File: src/rtl/regfile_wb_arbiter_if.sv
// Writeback request bundle, register-file write port and forwarding lookups
// shared between the writeback arbiter and its neighbours.
interface regfile_wb_arbiter_if #(
  parameter int XLEN              = 32,
  parameter int REG_FILE_DEPTH    = 32,
  parameter int REG_FILE_ADDR_LEN = $clog2(REG_FILE_DEPTH),
  parameter int NUM_REQ           = 3
);
  localparam int ID_W = $clog2(NUM_REQ);

  logic [NUM_REQ-1:0]                   req_valid;
  logic [NUM_REQ-1:0]                   req_ready;
  logic [NUM_REQ*REG_FILE_ADDR_LEN-1:0] req_addr;
  logic [NUM_REQ*XLEN-1:0]              req_data;

  logic                         wr_en;
  logic [REG_FILE_ADDR_LEN-1:0] wr_addr;
  logic [XLEN-1:0]              wr_data;

  logic [REG_FILE_ADDR_LEN-1:0] rs1;
  logic [REG_FILE_ADDR_LEN-1:0] rs2;
  logic                         fwd_1_valid;
  logic                         fwd_2_valid;
  logic [XLEN-1:0]              fwd_1_data;
  logic [XLEN-1:0]              fwd_2_data;

  logic [ID_W-1:0]              grant_id;

  // Execute/writeback side plus register-file read side.
  modport master (
    output req_valid, req_addr, req_data, rs1, rs2,
    input  req_ready, wr_en, wr_addr, wr_data,
    input  fwd_1_valid, fwd_2_valid, fwd_1_data, fwd_2_data, grant_id
  );

  // Arbiter side.
  modport slave (
    input  req_valid, req_addr, req_data, rs1, rs2,
    output req_ready, wr_en, wr_addr, wr_data,
    output fwd_1_valid, fwd_2_valid, fwd_1_data, fwd_2_data, grant_id
  );
endinterface

File: src/rtl/regfile_wb_arbiter.sv
// Round-robin arbiter for the single register-file write port, with a one-cycle
// write stage that also feeds two forwarding lookups.
module regfile_wb_arbiter #(
  parameter int XLEN              = 32,
  parameter int REG_FILE_DEPTH    = 32,
  parameter int REG_FILE_ADDR_LEN = $clog2(REG_FILE_DEPTH),
  parameter int NUM_REQ           = 3
) (
  input  logic                clk,
  input  logic                reset,
  regfile_wb_arbiter_if.slave bus
);
  localparam int AW   = REG_FILE_ADDR_LEN;
  localparam int ID_W = $clog2(NUM_REQ);
  localparam logic [ID_W-1:0] LAST_ID = ID_W'(NUM_REQ - 1);

  logic [ID_W-1:0] rr_ptr;
  logic            grant_found;
  logic [ID_W-1:0] grant_idx;
  logic [AW-1:0]   sel_addr;
  logic [XLEN-1:0] sel_data;

  logic            wr_en_q;
  logic [AW-1:0]   wr_addr_q;
  logic [XLEN-1:0] wr_data_q;
  logic [ID_W-1:0] grant_id_q;

  // Circular search starting at rr_ptr; the first valid requester wins.
  always_comb begin : grant_search
    int idx;
    // NOTE: every combinational output gets a default first so no path leaves it unassigned (no latch).
    grant_found = 1'b0;
    grant_idx   = '0;
    idx         = 0;
    for (int k = 0; k < NUM_REQ; k++) begin
      idx = int'(rr_ptr) + k;
      if (idx >= NUM_REQ) idx = idx - NUM_REQ;
      if (!grant_found && bus.req_valid[ID_W'(idx)]) begin
        grant_found = 1'b1;
        grant_idx   = ID_W'(idx);
      end
    end
  end

  // Ready is a pure function of valid and the pointer, never of ready itself.
  always_comb begin : ready_decode
    bus.req_ready = '0;
    if (grant_found) bus.req_ready[grant_idx] = 1'b1;
  end

  always_comb begin : grant_mux
    sel_addr = bus.req_addr[int'(grant_idx)*AW +: AW];
    sel_data = bus.req_data[int'(grant_idx)*XLEN +: XLEN];
  end

  // NOTE: state registers use non-blocking assignments so each one samples pre-edge values.
  always_ff @(posedge clk or negedge reset) begin
    if (!reset) begin
      wr_en_q    <= 1'b0;
      wr_addr_q  <= '0;
      wr_data_q  <= '0;
      grant_id_q <= '0;
      rr_ptr     <= '0;
    end else if (grant_found) begin
      // x0 writes complete the handshake and move the pointer but never commit.
      wr_en_q    <= (sel_addr != '0);
      wr_addr_q  <= sel_addr;
      wr_data_q  <= sel_data;
      grant_id_q <= grant_idx;
      rr_ptr     <= (grant_idx == LAST_ID) ? '0 : grant_idx + 1'b1;
    end else begin
      wr_en_q <= 1'b0;
    end
  end

  assign bus.wr_en    = wr_en_q;
  assign bus.wr_addr  = wr_addr_q;
  assign bus.wr_data  = wr_data_q;
  assign bus.grant_id = grant_id_q;

  // The staged write is the only value newer than the register file contents.
  assign bus.fwd_1_valid = wr_en_q && (wr_addr_q == bus.rs1) && (bus.rs1 != '0);
  assign bus.fwd_2_valid = wr_en_q && (wr_addr_q == bus.rs2) && (bus.rs2 != '0);
  assign bus.fwd_1_data  = bus.fwd_1_valid ? wr_data_q : '0;
  assign bus.fwd_2_data  = bus.fwd_2_valid ? wr_data_q : '0;

endmodule

File: src/flat_wrapper.sv
// flat-port wrapper written by rule: the top's interface ports become plain ports
module regfile_wb_arbiter_flat 
#(
  parameter int XLEN              = 32,
  parameter int REG_FILE_DEPTH    = 32,
  parameter int REG_FILE_ADDR_LEN = $clog2(REG_FILE_DEPTH),
  parameter int NUM_REQ           = 3
)
  (clk, reset, bus_req_valid, bus_req_addr, bus_req_data, bus_rs1, bus_rs2, bus_req_ready, bus_wr_en, bus_wr_addr, bus_wr_data, bus_fwd_1_valid, bus_fwd_2_valid, bus_fwd_1_data, bus_fwd_2_data, bus_grant_id);
  regfile_wb_arbiter_if #(.XLEN(XLEN), .REG_FILE_DEPTH(REG_FILE_DEPTH), .REG_FILE_ADDR_LEN(REG_FILE_ADDR_LEN), .NUM_REQ(NUM_REQ)) bus_i ();
  input  logic clk;
  input  logic reset;
  input wire logic [$bits(bus_i.req_valid)-1:0] bus_req_valid;
  input wire logic [$bits(bus_i.req_addr)-1:0] bus_req_addr;
  input wire logic [$bits(bus_i.req_data)-1:0] bus_req_data;
  input wire logic [$bits(bus_i.rs1)-1:0] bus_rs1;
  input wire logic [$bits(bus_i.rs2)-1:0] bus_rs2;
  output wire logic [$bits(bus_i.req_ready)-1:0] bus_req_ready;
  output wire logic [$bits(bus_i.wr_en)-1:0] bus_wr_en;
  output wire logic [$bits(bus_i.wr_addr)-1:0] bus_wr_addr;
  output wire logic [$bits(bus_i.wr_data)-1:0] bus_wr_data;
  output wire logic [$bits(bus_i.fwd_1_valid)-1:0] bus_fwd_1_valid;
  output wire logic [$bits(bus_i.fwd_2_valid)-1:0] bus_fwd_2_valid;
  output wire logic [$bits(bus_i.fwd_1_data)-1:0] bus_fwd_1_data;
  output wire logic [$bits(bus_i.fwd_2_data)-1:0] bus_fwd_2_data;
  output wire logic [$bits(bus_i.grant_id)-1:0] bus_grant_id;
  assign bus_i.req_valid = bus_req_valid;
  assign bus_i.req_addr = bus_req_addr;
  assign bus_i.req_data = bus_req_data;
  assign bus_i.rs1 = bus_rs1;
  assign bus_i.rs2 = bus_rs2;
  assign bus_req_ready = bus_i.req_ready;
  assign bus_wr_en = bus_i.wr_en;
  assign bus_wr_addr = bus_i.wr_addr;
  assign bus_wr_data = bus_i.wr_data;
  assign bus_fwd_1_valid = bus_i.fwd_1_valid;
  assign bus_fwd_2_valid = bus_i.fwd_2_valid;
  assign bus_fwd_1_data = bus_i.fwd_1_data;
  assign bus_fwd_2_data = bus_i.fwd_2_data;
  assign bus_grant_id = bus_i.grant_id;
  regfile_wb_arbiter #(.XLEN(XLEN), .REG_FILE_DEPTH(REG_FILE_DEPTH), .REG_FILE_ADDR_LEN(REG_FILE_ADDR_LEN), .NUM_REQ(NUM_REQ)) u_core (.clk(clk), .reset(reset), .bus(bus_i));
endmodule
File: config.mk
export PLATFORM = asap7
export DESIGN_NAME = regfile_wb_arbiter_flat
export DESIGN_NICKNAME = d
export VERILOG_FILES = /design/src/rtl/regfile_wb_arbiter_if.sv /design/src/rtl/regfile_wb_arbiter.sv /design/src/flat_wrapper.sv
export SDC_FILE = /design/constraint.sdc
export NUM_CORES = 1
export LEC_CHECK = 0
export ABC_AREA = 1
export BUFFER_PORTS_ARGS = -buffer_cell BUFx2_ASAP7_75t_R
export CORE_ASPECT_RATIO = 0.5
export CORE_MARGIN = 1
export CORE_UTILIZATION = 40
export CORNER = WC
export DETAILED_ROUTE_END_ITERATION = 10
export GPL_TIMING_DRIVEN = 0
export PLACE_DENSITY_LB_ADDON = 0.15
export REMOVE_ABC_BUFFERS = 1
export SLEW_MARGIN = 20
export SYNTH_ARGS = -nofsm -noshare
export SYNTH_HDL_FRONTEND = slang
export SYNTH_SLANG_ARGS = --single-unit
File: constraint.sdc
# times in ps, capacitances in fF
create_clock -name clk -period 1330 [get_ports clk]
set_input_delay 266 -clock clk [delete_from_list [all_inputs] [get_ports clk]]
set_output_delay 266 -clock clk [all_outputs]
set_load 2 [all_outputs]
# [After elaboration in Yosys (flattened, before gate mapping)]
# Index checks and enable logic that the tools add are counted.
[word_totals] regBits=42 output_inout_bits=109
[classes] eq_ne=3 n_shift=2 n_addsub=6 n_mul=1 magnitude_cmp=8 n_reduce_logical=12 n_mux=25
[op_table] op="$shiftx A96 B8 Y32" n=1
[op_table] op="$mux W32" n=2
[op_table] op="$shiftx A15 B32 Y5" n=1
[op_table] op="$reduce_bool A5 Y1" n=3
[op_table] op="$mux W2" n=7
[op_table] op="$lt A2 B4 Y1 const B" n=3
[op_table] op="$mux W1" n=11
[op_table] op="$eq A5 B5 Y1" n=2
[op_table] op="$logic_and A1 B1 Y1" n=7
[op_table] op="$bmux W1 S2" n=3
[op_table] op="$ge A3 B2 Y1 const B" n=2
[op_table] op="$mul A2 B3 Y5 const B" n=1
[op_table] op="$sub A2 B1 Y2 const B" n=2
[op_table] op="$add A2 B1 Y3 const B" n=1
[op_table] op="$add A2 B2 Y3 const B" n=1
[op_table] op="$lt A2 B3 Y1 const B" n=1
[op_table] op="$mux W3" n=1
[op_table] op="$add A2 B1 Y2 const B" n=1
[op_table] op="$demux W1 S2" n=1
[op_table] op="$eq A2 B2 Y1 const B" n=1
[op_table] op="$ge A2 B1 Y1 const B" n=1
[op_table] op="$ge A2 B2 Y1 const B" n=1
[op_table] op="$logic_not A1 Y1" n=2
[op_table] op="$sub A2 B2 Y2 const B" n=1

# [Longest topological paths before layout]
[logic_depth] ltp_word=17 mapped_depth=13 depth_no_buf=11

# [Least setup slack after synthesis]
# No wires, ideal clock.
[synth_path] path_type="input port to output port" from="input port bus_rs2[0]" to="output port bus_fwd_2_data[22]" arrival_time_ps=527.1 path_slack_ps=536.9 path_stages=5 n_path_buf=1 required_time_ps=1064.0 cell_sequence="XNOR2x2 > OR5x1 > AOI21x1 > BUFx2 > AND2x2"
[synth_between] elab_chain_cells=4
[synth_lines] item="from (decl)" line_no="flat_wrapper.sv:17" text="input wire logic [$bits(bus_i.rs2)-1:0] bus_rs2;"
[synth_lines] item="$eq A5 B5 Y1" line_no="regfile_wb_arbiter.sv:83" text="assign bus.fwd_2_valid = wr_en_q && (wr_addr_q == bus.rs2) && (bus.rs2 != '0);"
[synth_lines] item="$logic_and A1 B1 Y1" line_no="regfile_wb_arbiter.sv:83"
[synth_lines] item="$logic_and A1 B1 Y1 *" line_no="regfile_wb_arbiter.sv:83"
[synth_lines] item="net bus_fwd_2_valid" line_no="flat_wrapper.sv:23" text="output wire logic [$bits(bus_i.fwd_2_valid)-1:0] bus_fwd_2_valid;"
[synth_lines] item="$mux W32 *" line_no="regfile_wb_arbiter.sv:85" text="assign bus.fwd_2_data = bus.fwd_2_valid ? wr_data_q : '0;"
[synth_lines] item="to (decl)" line_no="flat_wrapper.sv:25" text="output wire logic [$bits(bus_i.fwd_2_data)-1:0] bus_fwd_2_data;"
# Mark *: on every way through the listed nets, which the timed path passes. The rest lies on a longest branch.

# [Worst setup path in the final report]
[layout_path] from="input port bus_req_valid[1]" to="output port bus_req_ready[0]"
[layout_between] elab_chain_cells=15
[layout_lines] item="from (decl)" line_no="flat_wrapper.sv:13" text="input wire logic [$bits(bus_i.req_valid)-1:0] bus_req_valid;"
[layout_lines] item="$bmux W1 S2" line_no="regfile_wb_arbiter.sv:38" text="if (!grant_found && bus.req_valid[ID_W'(idx)]) begin"
[layout_lines] item="$mux W1 (not written as such) (2 in series)" line_no="regfile_wb_arbiter.sv:38"
[layout_lines] item="$mux W1" line_no="regfile_wb_arbiter.sv:38"
[layout_lines] item="$logic_not A1 Y1" line_no="regfile_wb_arbiter.sv:38"
[layout_lines] item="$logic_and A1 B1 Y1" line_no="regfile_wb_arbiter.sv:38"
[layout_lines] item="$mux W1" line_no="regfile_wb_arbiter.sv:38"
[layout_lines] item="$logic_not A1 Y1" line_no="regfile_wb_arbiter.sv:38"
[layout_lines] item="$logic_and A1 B1 Y1" line_no="regfile_wb_arbiter.sv:38"
[layout_lines] item="$mux W2" line_no="regfile_wb_arbiter.sv:38"
[layout_lines] item="$lt A2 B3 Y1 (not written as such) or $ge A2 B1 Y1 (tied branches)" line_no="regfile_wb_arbiter.sv:48" text="if (grant_found) bus.req_ready[grant_idx] = 1'b1;"
[layout_lines] item="$logic_and A1 B1 Y1 (not written as such)" line_no="regfile_wb_arbiter.sv:48"
[layout_lines] item="$mux W1 (not written as such)" line_no="regfile_wb_arbiter.sv:48"
[layout_lines] item="$demux W1 S2" line_no="regfile_wb_arbiter.sv:48"
[layout_lines] item="$mux W3 *" line_no="regfile_wb_arbiter.sv:48"
[layout_lines] item="to (decl)" line_no="flat_wrapper.sv:18" text="output wire logic [$bits(bus_i.req_ready)-1:0] bus_req_ready;"
# Every way passes the cells marked *; elsewhere a longest branch is shown, timed or not. The select of a mux whose other input is x is not followed.

==> impl_metrics.yaml <==
critical_path:
  crit_family: "simple AND/OR/NAND/NOR gates"
  endpoint_kind: "output port"
  cp_common_cell: "BUFx2"
  max_stage_delay_ps: 103
  critical_path_peak_fanout: 36
  path_cells: "BUFx2 -> INVx1 -> OR5x2 -> NAND3x2 -> INVx4 -> NAND2x2 -> NOR2x2 -> BUFx2"
  cp.required_ps: 1064
  cp_num_buf_inv: 4
  start_kind: "input port"
  critPathSlowestCell: "OR5x2"
  worst-setup-path-type: "input port to output port"
  cp.arrival_ps: 670
synth:
  ys_warn_count: 1
  syn_area_sq_um: 48.5
  synth.avg_cell_area_sq_um: 0.123
  yosys.cell_types.count: 29
  synthCells: 395
  yosysSeqAreaShare: 0.321
  ys_ff_latch: 41
cts:
  clk_pin_slew_worst_paths_ps: 36
  ctsHtreeMaxLevel: 2
  insertion_delay_ps: 81
  clk_path_buf_depth: 2
  clock_sinks: 41
  cts_tree: "built"
  numCtsBuffers: 5
  cts_root_buf: "BUFx4"
  cts_setup_buffers: 0
  cts_resized: 0
  ctsHoldBuffers: 0
detailed_routing:
  wl_m4_um: 143
  drc_errors: 0
  drtAntennaViolNets: 0
  vias: 4533
  viasPerCell: 6.26
  wl_m2_um: 432
  wirelength_um: 1350
  dr_wl_m3_um: 590
  dr.pass1.iters: 2
  routedWlPerCell_um: 1.86
  dr.first_iter.drc_count: 47
power:
  swShare: 0.424
  power.internal_w: 0.000134
  p_switching_w: 0.0000994
  p_clk_frac: 0.068
  p_leak_nw: 889
  p_comb_frac: 0.679
  ir_drop_mv: 0.913
  p_per_area_nw_per_um2: 3380
  seq_power_share: 0.253
timing:
  relSlewSlack: 0.356
  rsz0062_at_grt: "no"
  setup_viol: 0
  hold_ws_ps: 102
  fmax_mhz: 1070
  skew_ps: 5.49
  worst_pin_slew_ps: 206
  period_share: 0.703
  fin_tns_setup_ps: 0
  worst_slack_ps: 395
  slew_viol_final: 0
  finalCriticalPeriod_ps: 935
  hold_violations: 0
die:
  die_h_um: 9.78
  dieArea_sq_um: 172
  initial_core_util: 0.414
  io_pins: 235
  core_sq_um: 117
  rows: 28
  die_w_um: 17.6
global_route:
  grt_pass1_wl_um: 2060
  grt_pass1_vias: 4352
  grt_start_max_net_pins: 44
  track_usage: 0.0926
  overflow: 0
layout:
  antenna_cells: 0
  final_net_count: 793
  area_growth_pct: 42.8
  drive_above_1_share: 0.563
  final_cells: 724
  finish.instance_area_sq_um: 69.2
place:
  port_buffers: 234
  place_inst: 714
  postPlaceCellArea_sq_um: 68.2
  post-place-ws_ps: 381
  hpwl_um: 1110
  place_congestion: 0.542
hold_path:
  hold_path.class: "flop to flop"
run:
  cap_viol_max_count: 0
status:
  status: "finished, final reports clean"
==> Yosys cell counts <==
library cell / count / share of area
AND2x2: 102 / 0.18
AO21x1: 72 / 0.13
INVx1: 51 / 0.046
DFFASRHQNx1: 41 / 0.32
AO22x1: 36 / 0.097
BUFx2: 19 / 0.029
AOI21x1: 15 / 0.036
NAND2x1: 10 / 0.018
NOR2x1: 9 / 0.016
NAND3x1: 5 / 0.017
BUFx4f: 4 / 0.0096
XNOR2x2: 4 / 0.013
BUFx12f: 3 / 0.016
NOR3x1: 3 / 0.0099
OR5x1: 3 / 0.0072
AND3x1: 2 / 0.0036
NAND2x2: 2 / 0.0060
NAND3x2: 2 / 0.012
OAI21x1: 2 / 0.0048
AND4x1: 1 / 0.0021
AOI22x1: 1 / 0.0030
BUFx6f: 1 / 0.0030
INVx4: 1 / 0.0018
INVx5: 1 / 0.0021
INVx8: 1 / 0.0030
NOR2x2: 1 / 0.0030
OA21x2: 1 / 0.0021
OR5x2: 1 / 0.0027
TIEHIx1: 1 / 0.00090
==> flip-flops by register name, summed over array words and instances (netlist names) <==
name,cells
u_core.bus.wr_addr,5
u_core.rr_ptr,1
u_core.bus.wr_data,32
u_core.bus.wr_en,1
u_core.bus.grant_id,2
==> cell families (layout without fill, tap and decap cells) <==
kind of cell / Yosys count / after routing / synth area share
other: 1 / 41 / 0.000902
XOR/XNOR: 4 / 4 / 0.0132
AO/OA/AOI/OAI: 127 / 127 / 0.273
AND/OR/NAND/NOR: 141 / 141 / 0.282
buffers and inverters: 81 / 314 / 0.110
flip-flops: 41 / 41 / 0.321
==> cell usage in the layout, fill, tap and decap left out, types with 2 or more instances in the layout <==
cell type,Yosys,layout
BUFx2,19,236
AND2x2,102,102
AO21x1,72,72
INVx1,51,51
DFFASRHQNx1,41,41
TIEHIx1,1,41
AO22x1,36,36
AOI21x1,15,15
NAND2x1,10,10
NOR2x1,9,9
BUFx4f,4,9
NAND3x1,5,5
BUFx4,0,5
BUFx6f,1,5
XNOR2x2,4,4
OR5x1,3,3
NOR3x1,3,3
BUFx3,0,3
AND3x1,2,2
OAI21x1,2,2
NAND2x2,2,2
NAND3x2,2,2
BUFx10,0,2
==> routing by layer <==
layer | up-vias | GRT usage | part of all wire
M1 | 1793 | - | -
M2 | 2225 | 0.181 | 0.32
M3 | 338 | 0.171 | 0.44
M4 | 177 | 0.0329 | 0.11
M5 | 0 | 0.0746 | 0.13
M6 | 0 | 0 | 0
M7 | - | 0 | 0
==> power by group through the flow <==
stage	registers, W	logic [W]	clock network [W]
5_1_grt	0.0000600	0.000168	0.0000170
3_5_place_dp	0.0000601	0.000159	0
6_report	0.0000592	0.000159	0.0000160
3_3_place_gp	0.0000599	0.000153	0
2_1_floorplan	0.0000590	0.000112	0
4_1_cts	0.0000593	0.000159	0.0000164
==> worst register-to-register path, stage delays in order, from the launching register on <==
cell and delay [ps]:
DFFASRHQNx1 173, NAND2x1 68, INVx1 21, OR5x1 78
NAND2x2 53, BUFx6f 52, BUFx10 46, NOR2x1 61
BUFx6f 53, BUFx4f 38, BUFx6f 34, AO21x1 32
==> final timing paths <==
check	start	to	slack, ps	depth (start not counted)
max reg2reg	u_core.bus.grant_id[0]	u_core.bus.wr_data[12]	615	11
max in group asynchronous	reset	u_core.bus.wr_data[12]	1068	1
min reg2reg	u_core.bus.grant_id[1]	u_core.bus.grant_id[1]	102	2
max	bus_req_valid[1]	bus_req_ready[0]	395	8
min in group asynchronous	reset	u_core.bus.wr_data[30]	206	1
min	u_core.bus.grant_id[1]	u_core.bus.grant_id[1]	102	2
==> stage by stage <==
stage                     total power [W]   util
after floorplan                  0.000171      -
after global placement           0.000213  0.564
after detailed placement         0.000219  0.582
after CTS                        0.000235  0.588
after global routing             0.000245  0.591
final                            0.000234  0.591
==> final cells by class <==
| type | instances | area [sq um] |
|---|---|---|
| fillers | 758 | 47.9 |
| multi-input cells | 272 | 27.5 |
| repair buffers | 252 | 19.4 |
| flip-flops and latches | 41 | 15.5 |
| inverters | 54 | 2.57 |
| tie cells | 41 | 1.79 |
| well taps | 56 | 1.63 |
| clock buffers | 8 | 0.729 |
No activity file was read; power rests on OpenSTA's default activity.
